File: src/rtl/sort_stream_adapter.sv
// sort_stream_adapter: stream front-end for the quicksort core.
// Packs ARR_WIDTH 4-bit elements from a valid/ready stream into a flat frame,
// launches one sort run, captures the sorted frame on completion and streams
// it back out one element per handshake with out_last on the final element.
// Optional macro SORT_ADAPTER_TIMEOUT_EN adds a WAIT-state watchdog that sets
// a sticky sort_err and drains the unsorted frame if the core never answers.
module sort_stream_adapter #(
   parameter int unsigned ARR_WIDTH = 4
) (
   input  logic                   clock,
   input  logic                   reset,
   input  logic [3:0]             in_data,
   input  logic                   in_valid,
   output logic                   in_ready,
   output logic [ARR_WIDTH*4-1:0] sort_array,
   output logic                   sort_enable,
   output logic [3:0]             sort_lo,
   output logic [3:0]             sort_hi,
   input  logic                   sort_valid,
   input  logic [ARR_WIDTH*4-1:0] sort_result,
   output logic [3:0]             out_data,
   output logic                   out_valid,
   input  logic                   out_ready,
   output logic                   out_last,
   output logic                   sort_err
);

   typedef enum logic [2:0] {
      ST_LOAD,
      ST_START,
      ST_GUARD,
      ST_WAIT,
      ST_DRAIN
   } state_t;

   localparam logic [3:0] LAST_IDX = 4'(ARR_WIDTH - 1);

   state_t                 state_q, state_d;
   logic [3:0]             idx_q, idx_d;
   logic [ARR_WIDTH*4-1:0] array_q, array_d;
   logic [ARR_WIDTH*4-1:0] buf_q, buf_d;
   logic [3:0]             out_elem;
`ifdef SORT_ADAPTER_TIMEOUT_EN
   logic [7:0]             wd_q, wd_d;
   logic                   err_q, err_d;
`endif

   // Next-state, element index, frame and capture-buffer updates
   always_comb begin
      state_d = state_q;
      idx_d   = idx_q;
      array_d = array_q;
      buf_d   = buf_q;
`ifdef SORT_ADAPTER_TIMEOUT_EN
      wd_d    = wd_q;
      err_d   = err_q;
`endif
      case (state_q)
         ST_LOAD: begin
            if (in_valid) begin
               for (int unsigned k = 0; k < ARR_WIDTH; k++) begin
                  if (idx_q == 4'(k)) array_d[k*4 +: 4] = in_data;
               end
               if (idx_q == LAST_IDX) begin
                  idx_d   = '0;
                  state_d = ST_START;
               end else begin
                  idx_d = idx_q + 4'd1;
               end
            end
         end
         ST_START: state_d = ST_GUARD;
         ST_GUARD: begin
            state_d = ST_WAIT;
`ifdef SORT_ADAPTER_TIMEOUT_EN
            wd_d    = '0;
`endif
         end
         ST_WAIT: begin
            if (sort_valid) begin
               buf_d   = sort_result;
               state_d = ST_DRAIN;
            end
`ifdef SORT_ADAPTER_TIMEOUT_EN
            // Counter value 254 marks the 255th WAIT cycle without completion
            else if (wd_q == 8'd254) begin
               buf_d   = array_q;
               err_d   = 1'b1;
               state_d = ST_DRAIN;
            end else begin
               wd_d = wd_q + 8'd1;
            end
`endif
         end
         ST_DRAIN: begin
            if (out_ready) begin
               if (idx_q == LAST_IDX) begin
                  idx_d   = '0;
                  state_d = ST_LOAD;
               end else begin
                  idx_d = idx_q + 4'd1;
               end
            end
         end
         default: state_d = ST_LOAD;
      endcase
   end

   // State and datapath registers with synchronous reset
   always_ff @(posedge clock) begin
      if (reset) begin
         state_q <= ST_LOAD;
         idx_q   <= '0;
         array_q <= '0;
         buf_q   <= '0;
`ifdef SORT_ADAPTER_TIMEOUT_EN
         wd_q    <= '0;
         err_q   <= 1'b0;
`endif
      end else begin
         state_q <= state_d;
         idx_q   <= idx_d;
         array_q <= array_d;
         buf_q   <= buf_d;
`ifdef SORT_ADAPTER_TIMEOUT_EN
         wd_q    <= wd_d;
         err_q   <= err_d;
`endif
      end
   end

   // Output decode from state and index only; forced to idle while reset is high
   always_comb begin
      out_elem = '0;
      for (int unsigned k = 0; k < ARR_WIDTH; k++) begin
         if (idx_q == 4'(k)) out_elem = buf_q[k*4 +: 4];
      end
      in_ready    = 1'b0;
      sort_enable = 1'b0;
      out_valid   = 1'b0;
      out_data    = '0;
      out_last    = 1'b0;
      if (!reset) begin
         case (state_q)
            ST_LOAD:  in_ready    = 1'b1;
            ST_START: sort_enable = 1'b1;
            ST_DRAIN: begin
               out_valid = 1'b1;
               out_data  = out_elem;
               out_last  = (idx_q == LAST_IDX);
            end
            default: ;
         endcase
      end
   end

   assign sort_array = array_q;
   assign sort_lo    = '0;
   assign sort_hi    = LAST_IDX;
`ifdef SORT_ADAPTER_TIMEOUT_EN
   assign sort_err   = err_q;
`else
   assign sort_err   = 1'b0;
`endif

endmodule
File: config.mk
export PLATFORM = asap7
export DESIGN_NAME = sort_stream_adapter
export DESIGN_NICKNAME = d
export VERILOG_FILES = /design/src/rtl/sort_stream_adapter.sv
export SDC_FILE = /design/constraint.sdc
export NUM_CORES = 1
export LEC_CHECK = 0
export ABC_AREA = 1
export BUFFER_PORTS_ARGS = -buffer_cell BUFx2_ASAP7_75t_R
export CAP_MARGIN = 20
export CORE_UTILIZATION = 55
export CORNER = TC
export CTS_BUF_LIST = BUFx8_ASAP7_75t_R
export DETAILED_ROUTE_END_ITERATION = 7
export PLACE_DENSITY = 0.92
export SYNTH_ARGS = -nofsm -noshare
export SYNTH_HDL_FRONTEND = slang
export SYNTH_SLANG_ARGS = --single-unit
File: constraint.sdc
# times in ps, capacitances in fF
create_clock -name clock -period 485 [get_ports clock]
set_input_delay 48.5 -clock clock [delete_from_list [all_inputs] [get_ports clock]]
set_output_delay 48.5 -clock clock [all_outputs]
set_load 5 [all_outputs]
==> results of run 1 <==
==> Yosys cell counts (3+ instances only) <==
master / n
BUFx2: 14
OR3x1: 4
NOR2x1: 16
INVx1: 31
OAI21x1: 11
NOR2x2: 5
OA21x2: 13
NAND3x1: 6
NAND2x1: 44
AOI21x1: 42
AND2x2: 5
AOI211x1: 3
BUFx3: 3
DFFHQNx1: 39
==> metrics by stage <==
step	instances	utilization, %	worst slack (ps)
2_1_floorplan	262	-	210.8
3_3_place_gp	346	65.13	195.5
3_5_place_dp	346	65.13	191.1
4_1_cts	354	67.14	136.7
5_1_grt	354	67.14	126.3
6_report	354	67.14	135.4
==> state kept, by name (all words and copies together), names as in the netlist <==
name and flops:
idx_q 4, state_q 3, buf_q 16, sort_array 16
==> path summary, 6_finish.rpt <==
path         depth (start not counted)     endpoint  slack (ps)            from
max                                  6  out_data[1]         135      state_q[0]
min reg2reg                          1     buf_q[4]          53        buf_q[4]
max reg2reg                          4     buf_q[6]         201      state_q[2]
min                                  3     buf_q[4]          21  sort_result[4]
==> cell type report <==
class | count | area (sq um) | share of cell area (%)
inverter | 36 | 1.852 | 5.004
clock inverter | 3 | 0.2333 | 0.6304
multi-input combinational | 159 | 17.12 | 46.26
clock buffer | 5 | 0.8748 | 2.364
timing repair buffer | 49 | 3.587 | 9.693
tie | 9 | 0.3937 | 1.064
sequential | 39 | 11.37 | 30.73
tap | 54 | 1.575 | 4.255
==> power breakdown <==
group | internal (uW) | total (uW) | switching (uW)
sequential | 114 | 123 | 8.66
clock | 37.8 | 73.2 | 35.4
combinational | 35.7 | 124 | 88.0
==> worst min-delay path, cell delays in order <==
cell	delay [ps]
BUFx2	16
OAI21x1	11
AOI21x1	8
==> routing by layer <==
| metal | part of all wire [%] | track usage (%) | routed length (um) |
|---|---|---|---|
| M2 | 36 | 15.38 | 185 |
| M3 | 46 | 14.78 | 239 |
| M4 | 13 | 4.350 | 67 |
| M6 | 0 | 0 | 0 |
| M5 | 5.4 | 3.075 | 28 |
| M7 | 0 | 0 | 0 |
==> cells by family (layout without fill, tap and decap cells) <==
group / Yosys count / in the layout
flip-flops: 39 / 39
AO/OA/AOI/OAI: 71 / 71
other: 2 / 9
AND/OR/NAND/NOR: 87 / 87
buffers and inverters: 55 / 93
XOR/XNOR: 1 / 1
==> impl_metrics.csv, run 1 <==
group,metric,value,unit
outcome,status,"completed",
place,dp_hpwl,417.5,um
setup_path,path_cells,"NAND2x2, NOR2x1, AND2x2, INVx1, AOI21x1, BUFx2",
logic_synthesis,synth_area_leaders,"DFFHQNx1 (36%), AOI21x1 (15%), NAND2x1 (12%), NOR2x1 (4.4%), INVx1 (4.2%)",
drt,vias,2152,
global_routing,overflow,0,
power,p_total,319.6,uW
setup_path,path_delay_family,"simple AND/OR/NAND/NOR gates",
cts,post-cts-setup-buffers,0,
cts,clockBufferDepth,2,
cts,cts_sinks,39,
sta,fin_crit_sh,72.09,%
cts,cts-hold-fix-buffers,0,
setup_path,cp-start-kind,"register",
global_routing,grt_pass1_wl,886,um
drt,ant_nets,0,
cells_and_area,fillers,292,
sta,tightest_slew,170.2,ps
setup_path,cp_num_buf_inv,2,
die,start_util,58.02,%
cts,cts_made_buffers,5,
sta,fin_tns_setup,0,ps
die,die_w,9.624,um
power,leakage,0.03303,uW
cells_and_area,postLayoutCellArea,37.00,sq um
sta,max_slew_margin,46.83,%
cts,cts_tree,"built",
die,core,55.11,sq um
global_routing,grt_max_degree,37,
die,die-area,92.62,sq um
die,ios,58,
setup_path,crit_fanout,10,
logic_synthesis,synth_xor_area_share,0.5016,%
job,maxCapViolations,0,
place,placed_cell_area,35.90,sq um
min_path,min_path_type,"input pin to register",
place,numPortBuffers,48,
cts,insertion_delay,48,ps
logic_synthesis,synth-seq-area-share,35.57,%
logic_synthesis,syn_inst,255,
place,gp_congestion,0.5282,
cts,root_buffer,"BUFx8",
sta,hold_viol,0,
drt,routed_via_density,6.079,
global_routing,grt_usage,7.648,%
logic_synthesis,yosys_warnings,1,
die,die_h,9.624,um
cts,clk_pin_slew,17,ps
drt,drc_errors,0,
logic_synthesis,async_reset_ff_share,0,%
sta,max_freq,2860,MHz
setup_path,crit_required,437,ps
drt,drt_iter0_drc,38,
power,p_per_area,8638,nW/um^2
drt,drtPass1Iterations,4,
cells_and_area,layout.nets,324,
cells_and_area,final_layout_size_suffix_gt1_share,30.33,%
setup_path,critical-path-max-stage-delay,74,ps
logic_synthesis,netlist_area,31.97,sq um
cts,h-tree-depth,2,
setup_path,critPathSlowestCell,"DFFHQNx1",
setup_path,worst-setup-path-type,"register to output pin",
cells_and_area,layout_common_cells,"BUFx2 (48), NAND2x1 (44), AOI21x1 (42)",
global_routing,grt_pass1_vias,2037,
logic_synthesis,yosys.area_share.simple,26.99,%
cells_and_area,syn_to_final_growth,15.73,%
setup_path,endpoint_kind,"output pin",
logic_synthesis,synth_cell_types,27,
power,peakVddDrop,2397,uV
sta,skew,2.533,ps
sta,timing.final.crit_period,349.6,ps
cts,cts_resized,0,
sta,setup_viol,0,
logic_synthesis,ys_ff_latch,39,
drt,routed_wl,520,um
cells_and_area,layout_commonest_cell,"BUFx2",
sta,holdWs,21.48,ps
logic_synthesis,avgSynthCellArea,0.1254,sq um
logic_synthesis,ys.flop_type,"DFFHQNx1",
drt,route.detailed.wl_per_inst,1.469,um
sta,drv_slew,0,
sta,rsz0062_at_grt,"no",
die,rows,27,
logic_synthesis,synth_compound_area_share,26.04,%
logic_synthesis,yosysTopAreaCellShare,35.57,%
logic_synthesis,yosysTopAreaCell,"DFFHQNx1",
logic_synthesis,synth_fa_ha_area_share,0,%
logic_synthesis,synth_comb_area_leader,"simple AND/OR/NAND/NOR gates",
setup_path,arrival,301,ps
cells_and_area,n_antenna_cell,0,
(Power assumes the default switching activity.)
==> run 2: changes to the inputs <==
--- a/config.mk
+++ b/config.mk
@@ -8,11 +8,11 @@
 export ABC_AREA = 1
 export BUFFER_PORTS_ARGS = -buffer_cell BUFx2_ASAP7_75t_R
 export CAP_MARGIN = 20
-export CORE_UTILIZATION = 55
+export CORE_UTILIZATION = 51
 export CORNER = TC
 export CTS_BUF_LIST = BUFx8_ASAP7_75t_R
 export DETAILED_ROUTE_END_ITERATION = 7
-export PLACE_DENSITY = 0.92
+export PLACE_DENSITY = 0.9
 export SYNTH_ARGS = -nofsm -noshare
 export SYNTH_HDL_FRONTEND = slang
 export SYNTH_SLANG_ARGS = --single-unit
==> constraint.sdc (replaced) <==
# times in ps, capacitances in fF
create_clock -name clock -period 289 [get_ports clock]
set_input_delay 28.9 -clock clock [delete_from_list [all_inputs] [get_ports clock]]
set_output_delay 28.9 -clock clock [all_outputs]
set_load 5 [all_outputs]
==> run 2 against run 1 <==
Against the previous run:
- clock power rose by 61%
- sequential share of layout area fell by 1.2 points
- clock-buffer cell count did not move
- cell area rose by 4.5%
- routed wire length rose by 6.0%
- die area rose by 6.2%
- critical endpoint unchanged
- clock skew fell by 0.72 ps
- non-clock buffer count rose by 11
==> impl_metrics.csv, run 2 (synthesized netlist as in run 1, its figures left out) <==
group,metric,value,unit
cts,insertion_delay,47,ps
setup_path,arrival,256,ps
global_routing,grt_usage,7.483,%
min_path,min_path_type,"input pin to register",
drt,wirelength_m2,197,um
cells_and_area,layout_common_cells,"BUFx2 (44), AOI21x1 (42), NAND2x1 (40)",
sta,setup_viol,0,
power,p_per_area,14570,nW/um^2
drt,drc_errors,0,
global_routing,grt_max_degree,37,
drt,routed_via_density,5.816,
setup_path,endpoint_kind,"output pin",
cts,cts_made_buffers,5,
global_routing,grt_pass1_wl,955,um
cts,clockBufferDepth,2,
cells_and_area,final_util,62.66,%
cts,cts-hold-fix-buffers,0,
die,die_h,9.917,um
sta,max_freq,3508,MHz
die,core,61.73,sq um
sta,hold_viol,0,
cells_and_area,layout.nets,335,
cts,cts_sinks,39,
cells_and_area,syn_to_final_growth,20.98,%
sta,setup_ws,3.936,ps
sta,drv_slew,0,
power,swShare,40.72,%
power,leakage,0.03640,uW
sta,timing.final.crit_period,285.1,ps
global_routing,grt_pass1_vias,2195,
die,ios,58,
drt,dr_wl_m4,63,um
cts,h-tree-depth,2,
place,gp_congestion,0.5225,
sta,rsz0062_at_grt,"yes",
drt,m3WireLength,271,um
power,switchingPower,229.6,uW
sta,skew,1.811,ps
sta,holdWs,3.262,ps
cts,clk_pin_slew,16,ps
place,place_ws,29.22,ps
cells_and_area,seq_area,11.42,sq um
setup_path,cp-start-kind,"register",
power,clock_power_share,21.0,%
setup_path,worst-setup-path-type,"register to output pin",
place,placed_cell_area,36.33,sq um
power,seq_power_share,36.4,%
sta,tightest_slew,168.7,ps
drt,routed_wl,551,um
global_routing,overflow,0,
job,maxCapViolations,0,
place,numPortBuffers,48,
sta,fin_tns_setup,0,ps
setup_path,crit_fanout,5,
cts,cts_tree,"built",
setup_path,crit_required,260,ps
sta,fin_crit_sh,98.64,%
drt,drt_iter0_drc,5,
power,pwr-share-comb,42.7,%
power,p_int,334.1,uW
sta,max_slew_margin,47.28,%
cells_and_area,postLayoutCellArea,38.68,sq um
place,dp_hpwl,425.4,um
cells_and_area,final_layout_size_suffix_gt1_share,36.66,%
drt,route.detailed.wl_per_inst,1.493,um
cells_and_area,multiInputGateArea,17.47,sq um
die,die-area,98.35,sq um
cells_and_area,layout_commonest_cell,"BUFx2",
die,die_w,9.917,um
drt,drtPass1Iterations,2,
cells_and_area,n_antenna_cell,0,
outcome,status,"completed",
drt,vias,2146,
die,start_util,51.79,%
drt,ant_nets,0,
die,rows,29,
cells_and_area,fillers,323,
power,peakVddDrop,4485,uV
cts,root_buffer,"BUFx8",
[run 2: cell count changes in the layout (fill, tap and decap cells not counted), moves of 4 or more]
cell / before / now
BUFx3: 1 / 14
NAND2x1: 44 / 40
NAND2x2: 2 / 6
BUFx2: 48 / 44
INVx2: 1 / 6
INVx1: 31 / 27
[run 2: worst paths after layout]
path | from | to | depth (start not counted) | slack [ps]
max | idx_q[0] | out_data[1] | 7 | 4
min | sort_result[5] | buf_q[5] | 3 | 3
max reg2reg | state_q[2] | sort_array[11] | 7 | 46
min reg2reg | buf_q[5] | buf_q[5] | 1 | 53
[run 2: critical path, cell delays in order, from the launching register on]
cell and delay, ps:
DFFHQNx2 73, INVx2 21, NOR2x1 20, NAND2x2 23, NOR2x1 15, AOI211x1 18, AOI21x1 12, BUFx3 25
[run 2: per-stage QoR]
step | instances | total power (uW)
finish | 369 | 563.7
global route | 369 | 580.7
CTS | 368 | 559.6
detailed placement | 353 | 423.3
global placement | 353 | 421.5
floorplan | 262 | 392.3
[run 2: area by class of cell]
type | instances | share of cell area, %
Clock buffer | 5 | 2.262
Clock inverter | 3 | 0.4900
Inverter | 36 | 4.976
Multi-Input combinational cell | 159 | 45.16
Sequential cell | 39 | 29.51
Tap cell | 58 | 4.372
Tie cell | 9 | 1.018
Timing Repair Buffer | 60 | 12.21
[run 2: power groups by stage]
| stage | logic [uW] | clock network [uW] | registers [uW] |
|---|---|---|---|
| detailed placement | 212 | 0 | 212 |
| global route | 251 | 124 | 206 |
| floorplan | 184 | 0 | 209 |
| finish | 240 | 118 | 205 |
| CTS | 236 | 119 | 205 |
| global placement | 210 | 0 | 211 |
[run 2: repair_timing]
item / CTS / global route
pin swaps: 0 / 3
resized for setup: 11 / 7
endpoints found under the setup margin: 5 / 5
setup buffers: 7 / 1
[run 2: per-layer routing]
layer,share of wire [%],global-route usage (%),up-vias
M7,0,0,-
M6,0,0,0
M5,3.6,2.545,0
M4,11,3.763,25
M3,49,15.41,100
M2,36,14.77,1121
M1,-,-,900
==> run 3: changes to the inputs <==
--- a/config.mk
+++ b/config.mk
@@ -11,8 +11,9 @@
 export CORE_UTILIZATION = 51
 export CORNER = TC
 export CTS_BUF_LIST = BUFx8_ASAP7_75t_R
+export CTS_CLUSTER_DIAMETER = 50
 export DETAILED_ROUTE_END_ITERATION = 7
-export PLACE_DENSITY = 0.9
+export PLACE_DENSITY = 0.8
 export SYNTH_ARGS = -nofsm -noshare
 export SYNTH_HDL_FRONTEND = slang
 export SYNTH_SLANG_ARGS = --single-unit
==> run 3 against run 2 <==
Against the previous run:
- utilization is 0.78 points higher
- hold slack worse by 0.51 ps
- via count is 2.9% higher
- combinational power is 3% higher
- clock skew is 0.10 ps higher
- fmax is 1.1% higher
- largest cell class unchanged
==> impl_metrics.csv, run 3 (synthesized netlist as in run 1, its figures left out) <==
group,metric,value,unit
outcome,status,"completed",
cts,cts_sinks,39,
sta,hold_viol,0,
cts,cts-hold-fix-buffers,0,
drt,routed_via_density,5.906,
drt,m3WireLength,273,um
die,die_w,9.917,um
cts,cts_made_buffers,5,
drt,drtPass1Iterations,2,
cells_and_area,stdcell_count,374,
setup_path,worst-setup-path-type,"register to output pin",
global_routing,grt_usage,7.238,%
cts,h-tree-depth,2,
place,dp_hpwl,429.8,um
sta,fin_crit_sh,97.57,%
cells_and_area,layout_common_cells,"BUFx2 (45), AOI21x1 (42), NAND2x1 (39)",
drt,ant_nets,0,
job,maxCapViolations,0,
global_routing,overflow,0,
cells_and_area,layout_commonest_cell,"BUFx2",
setup_path,cp-start-kind,"register",
cts,root_buffer,"BUFx8",
drt,drt_iter0_drc,34,
setup_path,arrival,253,ps
place,dpl.cell_count,358,
die,rows,29,
cts,clk_pin_slew,16,ps
cells_and_area,final_layout_size_suffix_gt1_share,38.29,%
setup_path,endpoint_kind,"output pin",
drt,route.detailed.wl_per_inst,1.476,um
cells_and_area,final_util,63.44,%
die,start_util,51.79,%
cts,insertion_delay,47,ps
drt,routed_wl,552,um
die,core,61.73,sq um
cells_and_area,n_antenna_cell,0,
place,numPortBuffers,48,
sta,timing.final.crit_period,282.0,ps
sta,setup_viol,0,
min_path,min_path_type,"input pin to register",
cts,clockBufferDepth,2,
setup_path,crit_fanout,5,
power,leakage,0.03724,uW
drt,drc_errors,0,
cells_and_area,fillers,334,
sta,max_freq,3546,MHz
sta,rsz0062_at_grt,"yes",
global_routing,grt_pass1_vias,2214,
drt,dr_wl_m4,55,um
sta,drv_slew,0,
drt,vias,2209,
setup_path,crit_required,260,ps
global_routing,grt_pass1_wl,927,um
cells_and_area,multiInputGateArea,17.58,sq um
sta,skew,1.915,ps
cts,cts_tree,"built",
sta,max_slew_margin,48.89,%
sta,tightest_slew,163.5,ps
die,die_h,9.917,um
drt,wirelength_m2,207,um
die,ios,58,
place,gp_congestion,0.5101,
cells_and_area,seq_area,11.42,sq um
sta,holdWs,2.756,ps
power,p_per_area,14560,nW/um^2
power,peakVddDrop,3859,uV
cells_and_area,layout.nets,342,
global_routing,grt_max_degree,37,
die,die-area,98.35,sq um
cells_and_area,syn_to_final_growth,22.48,%
run 3: changes by cell type in the layout (fill, tap and decap cells not counted):
cell,before,now
BUFx6f,2,0
NAND2x1,40,39
INVx2,6,4
NAND2x2,6,7
NOR2x2,6,7
BUFx3,14,22
BUFx2,44,45
NOR2x1,15,14
run 3: final cells by class:
cell class              count  share of cell area [%]
tie cells                   9                   1.005
clock buffers               5                   2.234
multi-input cells         159                   44.90
flip-flops and latches     39                   29.15
well taps                  58                   4.319
clock inverters             1                  0.2234
inverters                  36                   4.877
repair buffers             67                   13.29
run 3: worst paths after layout:
kind	from	end	slack, ps	cells past startpoint
hold reg to reg	buf_q[4]	buf_q[4]	53	1
hold / removal	sort_result[4]	buf_q[4]	3	3
setup / recovery	idx_q[0]	out_data[3]	7	6
setup reg to reg	state_q[0]	sort_array[8]	25	8
run 3: routing by layer:
metal	up-vias	share of wire, %	global-route usage, %
M7	-	0	0
M6	0	0	0
M5	0	2.7	2.071
M4	28	10	3.391
M3	109	49	14.68
M2	1160	38	15.12
M1	912	-	-
run 3: metrics by stage:
step | TNS, ps | area (sq um) | power, uW | setup slack (ps)
final | 0 | 39.16 | 570.0 | 7.021
after CTS | 0 | 38.61 | 558.9 | 1.541
after detailed placement | 0 | 36.71 | 424.9 | 29.41
after global routing | -0.9266 | 39.16 | 587.7 | -0.8650
after global placement | 0 | 36.71 | 423.4 | 31.23
after floorplan | 0 | 32.28 | 392.3 | 34.39
run 3: power breakdown:
part           internal, uW  switching [uW]
clock                  60.6            52.1
combinational          85.6             162
sequential              193            16.1
total                   339             231
run 3: critical path, stage by stage (launching register included):
cell and delay (ps):
DFFHQNx2 77, AND2x4 33, NAND2x2 21, NOR2x1 18, AOI211x1 19, AOI21x1 12
BUFx3 24
run 3: timing repair:
action	CTS	global route
setup endpoints to repair	5	5
gates resized for setup	10	8
setup buffers	7	3
cloned	0	0
pin swaps	3	5
